--- config.mk ---
export PLATFORM = asap7
export DESIGN_NAME = cmp_ge_serial_flat
export DESIGN_NICKNAME = d
export VERILOG_FILES = /design/src/rtl/cmp_ge_serial_if.sv /design/src/rtl/cmp_ge_serial.sv /design/src/flat_wrapper.sv
export SDC_FILE = /design/constraint.sdc
export NUM_CORES = 1
export LEC_CHECK = 0
export BUFFER_PORTS_ARGS = -buffer_cell BUFx2_ASAP7_75t_R
export CAP_MARGIN = 30
export CORE_MARGIN = 3
export CORE_UTILIZATION = 40
export CORNER = TC
export DETAILED_ROUTE_END_ITERATION = 10
export PLACE_DENSITY = 0.65
export SLEW_MARGIN = 20
export SYNTH_ARGS = -nofsm -noshare
export SYNTH_HDL_FRONTEND = slang
export SYNTH_SLANG_ARGS = --single-unit
--- constraint.sdc ---
# times in ps, capacitances in fF
create_clock -name clk_i -period 210 [get_ports clk_i]
set_input_delay 21 -clock clk_i [delete_from_list [all_inputs] [get_ports clk_i]]
set_output_delay 21 -clock clk_i [all_outputs]
set_load 10 [all_outputs]
--- src/rtl/cmp_ge_serial_if.sv ---
// Handshake bundle for the digit-serial comparator: operand channel in,
// result channel out. The master side supplies operands and consumes results.
interface cmp_ge_serial_if #(
    parameter int width = 8
);
    logic             in_valid_i;
    logic             in_ready_o;
    logic [width-1:0] A_i;
    logic [width-1:0] B_i;
    logic             out_valid_o;
    logic             out_ready_i;
    logic             GE_o;
    logic             GT_o;
    logic             EQ_o;

    modport master (
        output in_valid_i, A_i, B_i, out_ready_i,
        input  in_ready_o, out_valid_o, GE_o, GT_o, EQ_o
    );

    modport slave (
        input  in_valid_i, A_i, B_i, out_ready_i,
        output in_ready_o, out_valid_o, GE_o, GT_o, EQ_o
    );
endinterface

--- src/rtl/cmp_ge_serial.sv ---
// Digit-serial magnitude comparator. Operands are scanned MSB-first, `digit`
// bits per cycle, and the scan stops at the first differing digit. Signed
// operands are mapped to offset binary at capture so the scan is unsigned.
module cmp_ge_serial #(
    parameter int width = 8,
    parameter int digit = 2,
    parameter int sgn   = 0
) (
    input  logic             clk_i,
    input  logic             rst_i,
    cmp_ge_serial_if.slave   bus
);
    localparam int N  = width / digit;
    localparam int CW = (N > 1) ? $clog2(N) : 1;

    localparam logic [1:0] S_IDLE = 2'd0;
    localparam logic [1:0] S_SCAN = 2'd1;
    localparam logic [1:0] S_DONE = 2'd2;

    // Inverting the sign bit turns two's-complement order into unsigned order.
    localparam logic [width-1:0] SIGN_FLIP =
        (sgn != 0) ? (width'(1) << (width - 1)) : '0;

    logic [1:0]       r_state;
    logic [width-1:0] r_ra;
    logic [width-1:0] r_rb;
    logic [CW-1:0]    r_cnt;
    logic             r_ge;
    logic             r_gt;
    logic             r_eq;

    logic [digit-1:0] w_da;
    logic [digit-1:0] w_db;
    logic             w_accept;
    logic             w_scan;
    logic             w_diff;
    logic             w_last;

    assign w_da     = r_ra[width-1 -: digit];
    assign w_db     = r_rb[width-1 -: digit];
    assign w_accept = (r_state == S_IDLE) && bus.in_valid_i;
    assign w_scan   = (r_state == S_SCAN);
    assign w_diff   = (w_da != w_db);
    assign w_last   = (r_cnt == '0);

    // Handshake flags come straight from state, never from inputs.
    assign bus.in_ready_o  = (r_state == S_IDLE);
    assign bus.out_valid_o = (r_state == S_DONE);
    assign bus.GE_o        = r_ge;
    assign bus.GT_o        = r_gt;
    assign bus.EQ_o        = r_eq;

    // Control: accept, scan until a difference or the last digit, hold result.
    always_ff @(posedge clk_i or posedge rst_i) begin
        if (rst_i) begin
            r_state <= S_IDLE;
        end else begin
            case (r_state)
                S_IDLE:  if (bus.in_valid_i)     r_state <= S_SCAN;
                S_SCAN:  if (w_diff || w_last)   r_state <= S_DONE;
                S_DONE:  if (bus.out_ready_i)    r_state <= S_IDLE;
                default:                         r_state <= S_IDLE;
            endcase
        end
    end

    // Operand shift registers and digit counter; bus sampled only on accept.
    always_ff @(posedge clk_i or posedge rst_i) begin
        if (rst_i) begin
            r_ra  <= '0;
            r_rb  <= '0;
            r_cnt <= '0;
        end else if (w_accept) begin
            r_ra  <= bus.A_i ^ SIGN_FLIP;
            r_rb  <= bus.B_i ^ SIGN_FLIP;
            r_cnt <= CW'(N - 1);
        end else if (w_scan && !w_diff && !w_last) begin
            r_ra  <= r_ra << digit;
            r_rb  <= r_rb << digit;
            r_cnt <= r_cnt - CW'(1);
        end
    end

    // Result flags: written once per operation, held until the next result.
    always_ff @(posedge clk_i or posedge rst_i) begin
        if (rst_i) begin
            r_ge <= 1'b0;
            r_gt <= 1'b0;
            r_eq <= 1'b0;
        end else if (w_scan && w_diff) begin
            r_gt <= (w_da > w_db);
            r_ge <= (w_da > w_db);
            r_eq <= 1'b0;
        end else if (w_scan && w_last) begin
            r_gt <= 1'b0;
            r_ge <= 1'b1;
            r_eq <= 1'b1;
        end
    end
endmodule

--- src/flat_wrapper.sv ---
// flat-port wrapper written by rule: the top's interface ports become plain ports
module cmp_ge_serial_flat 
#(
    parameter int width = 8,
    parameter int digit = 2,
    parameter int sgn   = 0
)
  (clk_i, rst_i, bus_in_valid_i, bus_A_i, bus_B_i, bus_out_ready_i, bus_in_ready_o, bus_out_valid_o, bus_GE_o, bus_GT_o, bus_EQ_o);
  cmp_ge_serial_if #(.width(width)) bus_i ();
  input  logic clk_i;
  input  logic rst_i;
  input wire logic [$bits(bus_i.in_valid_i)-1:0] bus_in_valid_i;
  input wire logic [$bits(bus_i.A_i)-1:0] bus_A_i;
  input wire logic [$bits(bus_i.B_i)-1:0] bus_B_i;
  input wire logic [$bits(bus_i.out_ready_i)-1:0] bus_out_ready_i;
  output wire logic [$bits(bus_i.in_ready_o)-1:0] bus_in_ready_o;
  output wire logic [$bits(bus_i.out_valid_o)-1:0] bus_out_valid_o;
  output wire logic [$bits(bus_i.GE_o)-1:0] bus_GE_o;
  output wire logic [$bits(bus_i.GT_o)-1:0] bus_GT_o;
  output wire logic [$bits(bus_i.EQ_o)-1:0] bus_EQ_o;
  assign bus_i.in_valid_i = bus_in_valid_i;
  assign bus_i.A_i = bus_A_i;
  assign bus_i.B_i = bus_B_i;
  assign bus_i.out_ready_i = bus_out_ready_i;
  assign bus_in_ready_o = bus_i.in_ready_o;
  assign bus_out_valid_o = bus_i.out_valid_o;
  assign bus_GE_o = bus_i.GE_o;
  assign bus_GT_o = bus_i.GT_o;
  assign bus_EQ_o = bus_i.EQ_o;
  cmp_ge_serial #(.width(width), .digit(digit), .sgn(sgn)) u_core (.clk_i(clk_i), .rst_i(rst_i), .bus(bus_i));
endmodule
# ---- Yosys cells after proc, flatten, opt, wreduce, memory -nomap -nowiden
# Index checks and enable logic that the tools add are counted.
dict set report op_classes {
  n_shift 0
  div 0
  n_bitwise 0
  add_sub_neg 1
  eq_ne 6
  muxes 15
  order_cmp 1
  reduce_logical 13
  mul 0
}
# cell count
set op_table {}
lappend op_table {{two-way mux 8 bit} 4}
lappend op_table {{two-way mux 2 bit} 5}
lappend op_table {{inequality test 2 bit (second input constant)} 3}
lappend op_table {{one-hot mux 2 bit (3 select lines)} 1}
lappend op_table {{logical AND 1 bit} 5}
lappend op_table {{two-way mux 1 bit} 5}
lappend op_table {{logical NOT 2 bit} 2}
lappend op_table {{nonzero test 2 bit} 2}
lappend op_table {{AND reduction 3 bit} 1}
lappend op_table {{== test 2 x 1 -> 1 bit (second input constant)} 1}
lappend op_table {{== test 2 bit (second input constant)} 1}
lappend op_table {{greater-than comparator 2 bit} 1}
lappend op_table {{logical NOT 1 bit} 2}
lappend op_table {{inequality test 2 bit} 1}
lappend op_table {{subtractor 2 x 1 -> 2 bit (second input constant)} 1}
lappend op_table {{logical OR 1 bit} 1}
dict set report word_totals {
  latchBits 0
  memories 0
  elab_cells 43
  reg_bits 23
  ramBits 0
  out_inout_bits 5
  romBits 0
}

# ---- Depth between registers and ports, before layout
# Gate-level depths: netlist (run 1).
dict set report depth {
  word_depth 6
  mapped_depth 5
  mapped_depth_nobuf 4
}

# ---- Least setup slack after synthesis (run 1)
# OpenSTA, ideal clock, no wires.
dict set report synth_timing {
  path_kind {register to register}
  start {register u_core.r_ra[7]}
  end {register u_core.r_cnt[0]}
  required_time_ps 185.1
  period_less_slack_ps 246.7
  setup_time_ps 24.9
  setup_slack_ps -36.7
  path_buffers 1
  path_stages_with_launch 6
  arrival_time_ps 221.9
  cell_sequence {DFFASRHQNx1 XNOR2x1 AND5x2 BUFx6f XOR2x2 NAND2x1}
}
dict set report synth_between {
  elab_chain_cells 5
}
# item line_no
set synth_rtl {}
lappend synth_rtl {{start: declaration} cmp_ge_serial.sv:25} ;# logic [width-1:0] r_ra;
lappend synth_rtl {{start signal: assignment} cmp_ge_serial.sv:74} ;# r_ra <= bus.A_i ^ SIGN_FLIP;
lappend synth_rtl {{start signal: assignment} cmp_ge_serial.sv:78} ;# r_ra <= r_ra << digit;
lappend synth_rtl {{inequality test 2 bit} cmp_ge_serial.sv:43} ;# assign w_diff = (w_da != w_db);
lappend synth_rtl {{logical NOT 1 bit} cmp_ge_serial.sv:77} ;# end else if (w_scan && !w_diff && !w_last) begin
lappend synth_rtl {{logical AND 1 bit (2 in series)} cmp_ge_serial.sv:77}
lappend synth_rtl {{nonzero test 2 bit (no line)} n/a}
lappend synth_rtl {{end signal: assignment} cmp_ge_serial.sv:76} ;# r_cnt <= CW'(N - 1);
lappend synth_rtl {{end signal: assignment} cmp_ge_serial.sv:80} ;# r_cnt <= r_cnt - CW'(1);
lappend synth_rtl {{end: declaration} cmp_ge_serial.sv:27} ;# logic [CW-1:0] r_cnt;
# No other way between the ends.
# A chain may end at the register's enable or synchronous reset.

# ---- Worst setup path after layout (run 1)
dict set report layout_timing {
  start {register u_core.r_ra[6]}
  end {register u_core.r_rb[5]}
}
dict set report layout_between {
  elab_chain_cells 5
}
# item line_no
set layout_rtl {}
lappend layout_rtl {{inequality test 2 bit} cmp_ge_serial.sv:43}
lappend layout_rtl {{logical NOT 1 bit} cmp_ge_serial.sv:77}
lappend layout_rtl {{logical AND 1 bit (2 in series)} cmp_ge_serial.sv:77}
lappend layout_rtl {{nonzero test 2 bit (no line)} n/a}
lappend layout_rtl {{end signal: assignment} cmp_ge_serial.sv:75} ;# r_rb <= bus.B_i ^ SIGN_FLIP;
lappend layout_rtl {{end signal: assignment} cmp_ge_serial.sv:79} ;# r_rb <= r_rb << digit;
lappend layout_rtl {{end: declaration} cmp_ge_serial.sv:26} ;# logic [width-1:0] r_rb;
# No other way between the ends.

==> key figures, run 1 <==
Drt
  – # DRC: 0
  – Detailed Routing Iterations Pass 1: 2
  – Routed Antenna Nets: 0
  – Avg Vias per Cell: 5.22
  – M4 wire len: 36 µm
  – WL M3: between 150 and 200 µm
  – M2 wire length: 130 µm
  – Drt wl/cell: 1.49 µm
  – WL final: about 360 µm
  – First DRT Iteration DRCs: 29
  – Via count: roughly 1,300

Synth
  – Seq cells post-synth: 23
  – XOR/XNOR Fraction of Synth Area: 0.0293
  – Post-synth top area share: 0.501
  – Synthesized area per cell: ~0.15 µm²
  – Area leader, netlist: DFFASRHQNx1
  – Yosys warning count: 1
  – Compound-cell area share of the yosys netlist: 0.187
  – Simple-gate share of the synthesized area: 0.198
  – Adder-cell share of the synthesized area: 0
  – Seq/Total Area, Yosys: 0.501
  – Cells taking the most area after synthesis: DFFASRHQNx1, OA211x2, NAND2x1
  – Mapped Cells: 116
  – Mapped cell area: approximately 17 µm²
  – Combinational family with the most area after synthesis: simple AND/OR/NAND/NOR gates
  – Netlist cell types: 23

Worst setup path
  – CP cell instances: XNOR2x1 -> AND5x2 -> BUFx6f -> OR3x1 -> OA211x2
  – Slowest CP cell: DFFASRHQNx1
  – Flop2flop setup slack: -29 ps
  – Cells on worst reg2reg path: 5
  – Worst path required time: approximately 240 ps
  – FF-to-FF End: u_core.r_rb[5]
  – CP Capture Type: flip-flop
  – Startpoint Class: flip-flop
  – Crit-path max FO: 8
  – Crit path kind: reg2reg
  – Largest stage delay on the critical path: about 71 ps
  – Reg2Reg Launch Point: u_core.r_ra[6]
  – CP Data Arrival Time: 272 ps

GRT
  – M4 Use GR: 0.0159
  – GRT Overall Usage: 0.0282
  – Gr ovfl total: 0
  – Number of global-route vias before repair: roughly 1,300
  – First-pass GRT wire length: a little over 600 µm
  – Global Route M3 Usage: 0.0498
  – Largest net degree at the start of global routing: 24
  – M2 usage: 0.0542
  – GR peak layer: M2

Clocking
  – CTS Sinks: 23
  – Root buf cell: BUFx2
  – CTS Buffer Depth: 2
  – Clk pin slew, worst setup/hold paths: between 30 and 40 ps
  – Clock Latency Late Sink: 48 ps
  – H-tree lvl count: 1
  – CTS Buf Count: 3
  – CTS tree: built

Finish
  – Area occupied by multi-input gates: around 7.3 µm²
  – Nets: between 200 and 250
  – FILL cells: around 240
  – Register area: between 8 and 9 µm²
  – Share of cells above drive strength 1: 0.452
  – Post-route cell area: ~25 µm²
  – Layout Cells excl Fill: about 250
  – P&R area growth vs syn: 44.6%
  – Antenna Cells: 0
  – Final design utilization: 0.620

Timing
  – Minimum clock period: 239 ps
  – Worst Hold Slack: between 4 and 5 ps
  – Finish-stage setup viols: 24
  – Period utilization: 1.14
  – Final WS setup: -28.8 ps
  – Worst Tran Pin Value: 70.9 ps
  – Setup Skew: around 4 ps
  – F_max: 4190 MHz
  – RSZ-0062 raised after global routing: yes
  – Final slew viol count: 0
  – Setup TNS: -455 ps
  – Final Hold Viols: 0
  – Max_slew headroom: 0.778

Job
  – MaxCap Viol Count: 0

Worst hold path
  – Hold path depth: 4
  – Hold WC Path Type: in2reg
  – Hold EP: u_core.r_state[1]
  – Hold_sp: bus_out_ready_i

Floorplan
  – Die area: roughly 160 µm²
  – Cell row count: 23
  – Starting Density: 0.429
  – Core area: slightly above 40 µm²
  – I/O Pins: 25
  – Die Ht: 12.6 µm
  – Horiz. Die Dim: between 10 and 15 µm

Placement
  – Gp weighted congestion: between 0.4 and 0.5
  – Post-DP HPWL: between 200 and 300 µm
  – Inst Count DP: approximately 220
  – Number of port buffers: 24
  – DP Area: roughly 22 µm²

Pwr
  – Cell leakage power: roughly 19 nW
  – PD cells: between 30,000 and 40,000 nW/µm²
  – VDD IR max: around 9500 µV

Status
  – Failing checks: negative setup slack
  – Outcome: complete, but fails checks
[area by class of cell]
class | count | share of cell area
Sequential cell | 23 | 0.347
Multi-Input combinational cell | 68 | 0.292
Timing Repair Buffer | 63 | 0.226
Tap cell | 46 | 0.0533
Tie cell | 23 | 0.0400
Inverter | 18 | 0.0313
Clock buffer | 4 | 0.0116
[worst max-delay path by stage]
stage                    from         endpoint  cells after the start
2_1_floorplan  u_core.r_ra[7]  u_core.r_cnt[0]                      5
3_3_place_gp   u_core.r_rb[7]   u_core.r_ra[3]                      5
3_5_place_dp   u_core.r_rb[7]   u_core.r_ra[5]                      5
4_1_cts        u_core.r_rb[6]   u_core.r_rb[4]                      5
5_1_grt        u_core.r_ra[6]   u_core.r_rb[4]                      5
6_report       u_core.r_ra[6]   u_core.r_rb[5]                      5
[worst max-delay path, delay by kind of cell, from the launching register on]
kind | cells | cell delay [ps]
xor+xnor | 1 | 30
flops | 1 | 71
compound gates | 1 | 26
buf+inv | 1 | 26
simple gates | 2 | 68
[sequential cells by signal, summed over array words and instances, names as in the netlist]
| signal | cells |
|---|---|
| u_core.r_state | 2 |
| u_core.bus.GE_o | 1 |
| u_core.r_ra | 8 |
| u_core.r_rb | 8 |
| u_core.bus.GT_o | 1 |
| u_core.r_cnt | 2 |
| u_core.bus.EQ_o | 1 |
[Yosys cell counts]
| cell type | n |
|---|---|
| AND2x2 | 2 |
| AND3x1 | 2 |
| AND5x2 | 1 |
| AO21x1 | 2 |
| AO22x1 | 1 |
| AOI211x1 | 1 |
| AOI21x1 | 2 |
| AOI22x1 | 1 |
| BUFx2 | 2 |
| BUFx3 | 1 |
| BUFx4f | 1 |
| BUFx6f | 2 |
| DFFASRHQNx1 | 23 |
| INVx1 | 18 |
| NAND2x1 | 17 |
| OA211x2 | 13 |
| OA21x2 | 4 |
| OAI21x1 | 4 |
| OR2x2 | 1 |
| OR3x1 | 14 |
| TIEHIx1 | 1 |
| XNOR2x1 | 2 |
| XOR2x2 | 1 |
[power by group]
part / total [mW] / internal (mW) / switching, mW
logic: 0.512 / 0.278 / 0.233
clock network: 0.0579 / 0.0195 / 0.0384
registers: 0.271 / 0.225 / 0.0462
total: 0.841 / 0.523 / 0.318
[timing repair]
action,CTS,global route
setup endpoints to repair,25,25
resized for setup,13,2
pin swaps,8,6
hold buffers,18,0
gates cloned,2,0
setup buffers,5,1
hold endpoints to repair,40,0
[cell usage in the layout (no fill, tap or decap), drive strengths merged, types with 4 or more instances in the layout]
master / instances
NAND2: 17
OAI21: 4
OA211: 13
DFFASRHQN: 23
INV: 18
BUF: 67
OA21: 4
OR3: 14
TIEHI: 23
[layer usage]
metal,vias up,part of all wire
M7,-,0
M6,0,0
M5,0,0.10
M4,20,0.099
M3,41,0.43
M2,693,0.36
M1,525,-
[cell families (layout without fill, tap and decap cells)]
group	count (synthesis)	count (layout)
buffers and inverters	24	85
flip-flops	23	23
XOR/XNOR	3	3
other	1	23
AND/OR/NAND/NOR	37	37
AO/OA/AOI/OAI	28	28
[through the flow]
stage | worst slack, ps | power [mW]
finish | -28.8 | 0.841
global route | -34.0 | 0.874
CTS | -28.7 | 0.837
detailed placement | -23.7 | 0.717
global placement | -20.8 | 0.711
floorplan | -30.3 | 0.626
Power figures use the tool's default switching activity.
==> run 2, diff against run 1 <==
==> constraint.sdc (replaced) <==
# times in ps, capacitances in fF
create_clock -name clk_i -period 200 [get_ports clk_i]
set_input_delay 20 -clock clk_i [delete_from_list [all_inputs] [get_ports clk_i]]
set_output_delay 20 -clock clk_i [all_outputs]
set_load 10 [all_outputs]
==> run 2 against run 1 <==
The run still ends with negative setup slack unresolved. Critical path depth is the same. Critical endpoint is now u_core.r_rb[7]. Non-clock buffer count rose by 2. First-iteration DRC count up 120%. Largest cell class unchanged. Critical path type unchanged. Flip-flop and latch count unchanged.
==> key figures, run 2 (synthesis gave the netlist of run 1 again) <==
Status
  – Outcome: complete, but fails checks (unchanged)
  – Failing checks: negative setup slack (unchanged)

Placement
  – Post-DP HPWL: 289 µm (was 276 µm)
  – Gp weighted congestion: 0.474 (unchanged)
  – Inst Count DP: 216 (was 215)
  – Number of port buffers: 24 (unchanged)
  – Dpl ws: -34.0 ps (was -23.7 ps)

Clocking
  – H-tree lvl count: 1 (unchanged)
  – Clock Latency Late Sink: 49 ps (was 48 ps)
  – Root buf cell: BUFx2 (unchanged)
  – CTS tree: built (unchanged)
  – CTS Buf Count: 3 (unchanged)
  – Clk pin slew, worst setup/hold paths: 39 ps (about the same)
  – CTS Buffer Depth: 2 (unchanged)
  – CTS Sinks: 23 (unchanged)

Floorplan
  – Die Ht: 12.6 µm (unchanged)
  – Starting Density: 0.429 (unchanged)
  – Cell row count: 23 (unchanged)
  – I/O Pins: 25 (unchanged)
  – Horiz. Die Dim: 12.6 µm (unchanged)
  – Die area: 159 µm² (unchanged)
  – Core area: 40.6 µm² (unchanged)

Timing
  – Final slew viol count: 0 (unchanged)
  – RSZ-0062 raised after global routing: yes (unchanged)
  – Final Hold Viols: 0 (unchanged)
  – Minimum clock period: 239 ps (about the same)
  – Max_slew headroom: 0.777 (was 0.778)
  – Finish-stage setup viols: 25 (was 24)
  – Setup Skew: 4.17 ps (was 4.02 ps)
  – Period utilization: 1.19 (was 1.14)
  – Final WS setup: -39.0 ps (was -28.8 ps)
  – F_max: 4180 MHz (was 4190 MHz)
  – Worst Tran Pin Value: 71.4 ps (was 70.9 ps)

Drt
  – WL final: 390 µm (was 364 µm)
  – Drt wl/cell: 1.58 µm (was 1.49 µm)
  – Via count: 1,345 (was 1,279)
  – Detailed Routing Iterations Pass 1: 2 (unchanged)
  – First DRT Iteration DRCs: 64 (was 29)
  – # DRC: 0 (unchanged)
  – Routed Antenna Nets: 0 (unchanged)
  – Avg Vias per Cell: 5.45 (was 5.22)

Finish
  – Commonest non-fill, non-tap cell in the layout: BUFx2 (unchanged)
  – Layout Cells excl Fill: 247 (was 245)
  – Largest registers: u_core.r_ra x8, u_core.r_rb x8 (unchanged)
  – Antenna Cells: 0 (unchanged)
  – P&R area growth vs syn: 44.6% (unchanged)
  – Share of cells above drive strength 1: 0.463 (was 0.452)
  – Nets: 222 (was 220)
  – Most frequent cells in the layout: BUFx2, DFFASRHQNx1, TIEHIx1 (unchanged)

Worst setup path
  – Worst path required time: 246 ps (was 243 ps)
  – Largest stage delay on the critical path: 73 ps (was 71 ps)
  – CP cell instances: XNOR2x1 -> AND5x2 -> BUFx3 -> NAND2x1 -> OA211x2 (was XNOR2x1 -> AND5x2 -> BUFx6f -> OR3x1 -> OA211x2)
  – Cells on worst reg2reg path: 5 (unchanged)
  – Crit-path max FO: 8 (unchanged)
  – Flop2flop setup slack: -39 ps (was -29 ps)
  – Worst setup path startpoint: u_core.r_rb[6] (was u_core.r_ra[6])
  – Startpoint Class: flip-flop (unchanged)
  – Buffers and inverters on the worst path: 1 (unchanged)
  – FF-to-FF End: u_core.r_rb[7] (was u_core.r_rb[5])
  – Slowest CP cell: DFFASRHQNx1 (unchanged)
  – Crit. path cell count: 5 (unchanged)
  – Crit path kind: reg2reg (unchanged)
  – Reg2Reg Launch Point: u_core.r_rb[6] (was u_core.r_ra[6])
  – CP Data Arrival Time: 285 ps (was 272 ps)
  – CP Capture Type: flip-flop (unchanged)
  – Cell family with most CP delay: flip-flops (unchanged)
  – CP Capture Point: u_core.r_rb[7] (was u_core.r_rb[5])

Worst hold path
  – Hold WC Path Type: in2reg (unchanged)

GRT
  – Largest net degree at the start of global routing: 24 (unchanged)
  – Number of global-route vias before repair: 1,353 (was 1,347)
  – GRT Overall Usage: 0.0305 (was 0.0282)
  – Gr ovfl total: 0 (unchanged)
  – First-pass GRT wire length: 638 µm (was 606 µm)

Job
  – MaxCap Viol Count: 0 (unchanged)

Pwr
  – PD cells: 34,600 nW/µm² (was 33,400 nW/µm²)
  – Design Power: 0.871 mW (was 0.841 mW)
  – Cell leakage power: 18.1 nW (was 18.5 nW)
  – VDD IR max: 9730 µV (was 9510 µV)
run 2: cell types whose count changed in the layout (fill, tap and decap cells not counted):
cell | previous run | this run
BUFx3 | 13 | 16
INVx1 | 18 | 17
INVx3 | 0 | 1
BUFx6f | 7 | 4
BUFx2 | 45 | 47
run 2: layout make-up:
cell class / instances / area (µm²)
fillers: 228 / 15.4
flip-flops and latches: 23 / 8.72
multi-input cells: 68 / 7.33
repair buffers: 65 / 5.64
well taps: 46 / 1.34
tie cells: 23 / 1.01
inverters: 18 / 0.816
clock buffers: 4 / 0.292
run 2: how the worst min path moves through the flow:
stage	startpoint	to	slack, ps	cells after the start
floorplan	bus_B_i[0]	u_core.r_rb[0]	31	1
CTS	bus_out_ready_i	u_core.r_state[1]	1	4
detailed placement	bus_B_i[0]	u_core.r_rb[0]	48	2
global placement	bus_B_i[1]	u_core.r_rb[1]	47	2
finish	bus_A_i[1]	u_core.r_ra[1]	3	3
global route	bus_A_i[1]	u_core.r_ra[1]	0.2	3
run 2: per-stage QoR:
step	setup TNS [ps]	hold slack, ps	utilization	cell area, µm²
after floorplan	-647	30.7	-	18.4
after global routing	-858	0.225	0.620	25.2
after detailed placement	-534	47.8	0.550	22.3
final	-708	3.25	0.620	25.2
after CTS	-691	1.36	0.599	24.3
after global placement	-493	47.5	0.550	22.3
run 2: timing repair:
| item | CTS | global route |
|---|---|---|
| setup buffers | 1 | 4 |
| gates resized for setup | 6 | 7 |
| pin swaps | 4 | 3 |
| hold buffers | 18 | 3 |
| endpoints found under the setup margin | 25 | 27 |
| hold endpoints to repair | 40 | 3 |
| gates cloned | 1 | 0 |
run 2: worst min-delay path, cell delays in order:
cell and delay [ps]:
BUFx2 15, BUFx2 17, OA21x2 23
run 2: routing by layer:
layer | GRT usage | wire, µm | vias to the layer above | share of wire
M1 | - | - | 530 | -
M5 | 0.0179 | 32 | 0 | 0.082
M6 | 0 | 0 | 0 | 0
M7 | 0 | 0 | - | 0
M3 | 0.0568 | 186 | 50 | 0.48
M4 | 0.0169 | 38 | 27 | 0.097
M2 | 0.0585 | 131 | 738 | 0.34
run 2: power breakdown:
part / internal [mW] / switching [mW] / total, mW
clock: 0.0205 / 0.0413 / 0.0618
sequential: 0.236 / 0.0491 / 0.286
combinational: 0.278 / 0.245 / 0.523
total: 0.535 / 0.336 / 0.871
==> run 3, diff against run 2 <==
==> constraint.sdc (replaced) <==
# times in ps, capacitances in fF
create_clock -name clk_i -period 190 [get_ports clk_i]
set_input_delay 19 -clock clk_i [delete_from_list [all_inputs] [get_ports clk_i]]
set_output_delay 19 -clock clk_i [all_outputs]
set_load 10 [all_outputs]
==> run 3 against run 2 <==
The flow still finishes with violations (negative setup slack). Clock power is 4.7% higher. Clock skew rose by 0.37 ps. First-iteration DRC count is the same. Global-route usage about the same. Critical path type unchanged.
==> key figures, run 3 (synthesis gave the netlist of run 1 again) <==
GRT
  – First-pass GRT wire length: 642 µm (was 638 µm)
  – Largest net degree at the start of global routing: 24 (unchanged)
  – GRT Overall Usage: 0.0307 (was 0.0305)
  – Number of global-route vias before repair: 1,368 (was 1,353)
  – Gr ovfl total: 0 (unchanged)

Placement
  – Gp weighted congestion: 0.474 (unchanged)
  – Dpl ws: -44.0 ps (was -34.0 ps)
  – Inst Count DP: 216 (unchanged)
  – DP Area: 22.3 µm² (unchanged)
  – Post-DP HPWL: 289 µm (unchanged)
  – Number of port buffers: 24 (unchanged)

Timing
  – Max_slew headroom: 0.766 (was 0.777)
  – Setup Skew: 4.54 ps (was 4.17 ps)
  – Final slew viol count: 0 (unchanged)
  – Worst Tran Pin Value: 75.0 ps (was 71.4 ps)
  – Final Hold Viols: 0 (unchanged)
  – RSZ-0062 raised after global routing: yes (unchanged)
  – F_max: 4180 MHz (about the same)
  – Final WS setup: -49.4 ps (was -39.0 ps)
  – Period utilization: 1.26 (was 1.19)
  – Finish-stage setup viols: 25 (unchanged)
  – Minimum clock period: 239 ps (about the same)

Worst setup path
  – Slowest CP cell: DFFASRHQNx1 (unchanged)
  – Worst path required time: 236 ps (was 246 ps)
  – Largest stage delay on the critical path: 73 ps (about the same)
  – Crit path kind: reg2reg (unchanged)
  – CP Capture Type: flip-flop (unchanged)
  – Crit. path cell count: 5 (unchanged)
  – CP cell instances: XNOR2x1 -> AND5x2 -> BUFx3 -> NAND2x1 -> OA211x2 (unchanged)
  – Cell family with most CP delay: flip-flops (unchanged)
  – Cells on worst reg2reg path: 5 (unchanged)
  – Startpoint Class: flip-flop (unchanged)
  – CP Data Arrival Time: 285 ps (about the same)
  – Buffers and inverters on the worst path: 1 (unchanged)
  – Crit-path max FO: 8 (unchanged)

Floorplan
  – I/O Pins: 25 (unchanged)
  – Core area: 40.6 µm² (unchanged)
  – Cell row count: 23 (unchanged)
  – Horiz. Die Dim: 12.6 µm (unchanged)
  – Starting Density: 0.429 (unchanged)
  – Die Ht: 12.6 µm (unchanged)
  – Die area: 159 µm² (unchanged)

Clocking
  – H-tree lvl count: 1 (unchanged)
  – Root buf cell: BUFx2 (unchanged)
  – CTS Buffer Depth: 2 (unchanged)
  – CTS Buf Count: 3 (unchanged)
  – Clk pin slew, worst setup/hold paths: 39 ps (about the same)
  – CTS tree: built (unchanged)
  – Clock Latency Late Sink: 49 ps (about the same)
  – CTS Sinks: 23 (unchanged)

Pwr
  – Cell leakage power: 18.3 nW (was 18.1 nW)
  – PD cells: 36,400 nW/µm² (was 34,600 nW/µm²)
  – Design Power: 0.921 mW (was 0.871 mW)
  – VDD IR max: 10,300 µV (was 9730 µV)

Status
  – Outcome: complete, but fails checks (unchanged)
  – Failing checks: negative setup slack (unchanged)

Worst hold path
  – Hold WC Path Type: in2async (was in2reg)

Finish
  – Commonest non-fill, non-tap cell in the layout: BUFx2 (unchanged)
  – Layout Cells excl Fill: 249 (was 247)
  – Post-route cell area: 25.3 µm² (was 25.2 µm²)
  – Share of cells above drive strength 1: 0.468 (was 0.463)
  – Largest registers: u_core.r_ra x8, u_core.r_rb x8 (unchanged)
  – Most frequent cells in the layout: BUFx2, DFFASRHQNx1, TIEHIx1 (unchanged)
  – Antenna Cells: 0 (unchanged)
  – P&R area growth vs syn: 45.7% (was 44.6%)
  – Nets: 224 (was 222)

Drt
  – # DRC: 0 (unchanged)
  – Via count: 1,369 (was 1,345)
  – First DRT Iteration DRCs: 64 (unchanged)
  – Drt wl/cell: 1.58 µm (about the same)
  – WL final: 394 µm (was 390 µm)
  – Avg Vias per Cell: 5.50 (was 5.45)
  – Detailed Routing Iterations Pass 1: 2 (unchanged)
  – Routed Antenna Nets: 0 (unchanged)

Job
  – MaxCap Viol Count: 0 (unchanged)
## run 3: cell count changes in the layout (fill, tap and decap cells not counted), sizes merged
cell / change
BUF: +2
## run 3: worst paths after layout
check                                start                end  slack, ps
max                         u_core.r_rb[6]     u_core.r_rb[7]        -49
max in group asynchronous            rst_i     u_core.r_rb[5]        154
min reg2reg                u_core.bus.GE_o    u_core.bus.GE_o         69
min in group clk_i              bus_A_i[3]     u_core.r_ra[3]         11
max reg2reg                 u_core.r_rb[6]     u_core.r_rb[7]        -49
min                                  rst_i  u_core.r_state[1]          7
## run 3: stage by stage
step / util / hold slack, ps / setup TNS (ps)
floorplan: - / 29.7 / -877
global route: 0.625 / 7.10 / -1106
finish: 0.625 / 7.47 / -951
CTS: 0.603 / 0.365 / -939
global placement: 0.550 / 46.5 / -723
detailed placement: 0.550 / 46.8 / -764
## run 3: cell type report
type	instances	area (µm²)
timing repair buffer	67	5.83
sequential	23	8.72
tie	23	1.01
fill	226	15.2
multi-input combinational	68	7.33
tap	46	1.34
inverter	18	0.816
clock buffer	4	0.292
## run 3: worst reg2reg max path: cells and delay by family, from the launching register on
| kind | cells | stage delay [ps] |
|---|---|---|
| compound gates | 1 | 37 |
| buf+inv | 1 | 35 |
| simple gates | 2 | 62 |
| flops | 1 | 73 |
| xor+xnor | 1 | 29 |
## run 3: routing by layer
layer	routed length (µm)	vias up	GRT usage
M7	0	-	0
M6	0	0	0
M5	32	0	0.0179
M4	37	27	0.0169
M3	191	48	0.0574
M2	132	761	0.0587
M1	-	533	-
## run 3: timing repair
item | CTS | global route
pin swaps | 4 | 3
endpoints found under the setup margin | 27 | 28
setup buffers | 3 | 2
gates resized for setup | 6 | 10
endpoints found under the hold margin | 40 | 5
cloned | 1 | 0
hold buffers | 18 | 5
## run 3: where the power goes
part           internal [mW]  switching, mW  leakage [nW]
sequential             0.249         0.0516          4.28
clock                 0.0216         0.0431         0.273
combinational          0.297          0.259          13.8
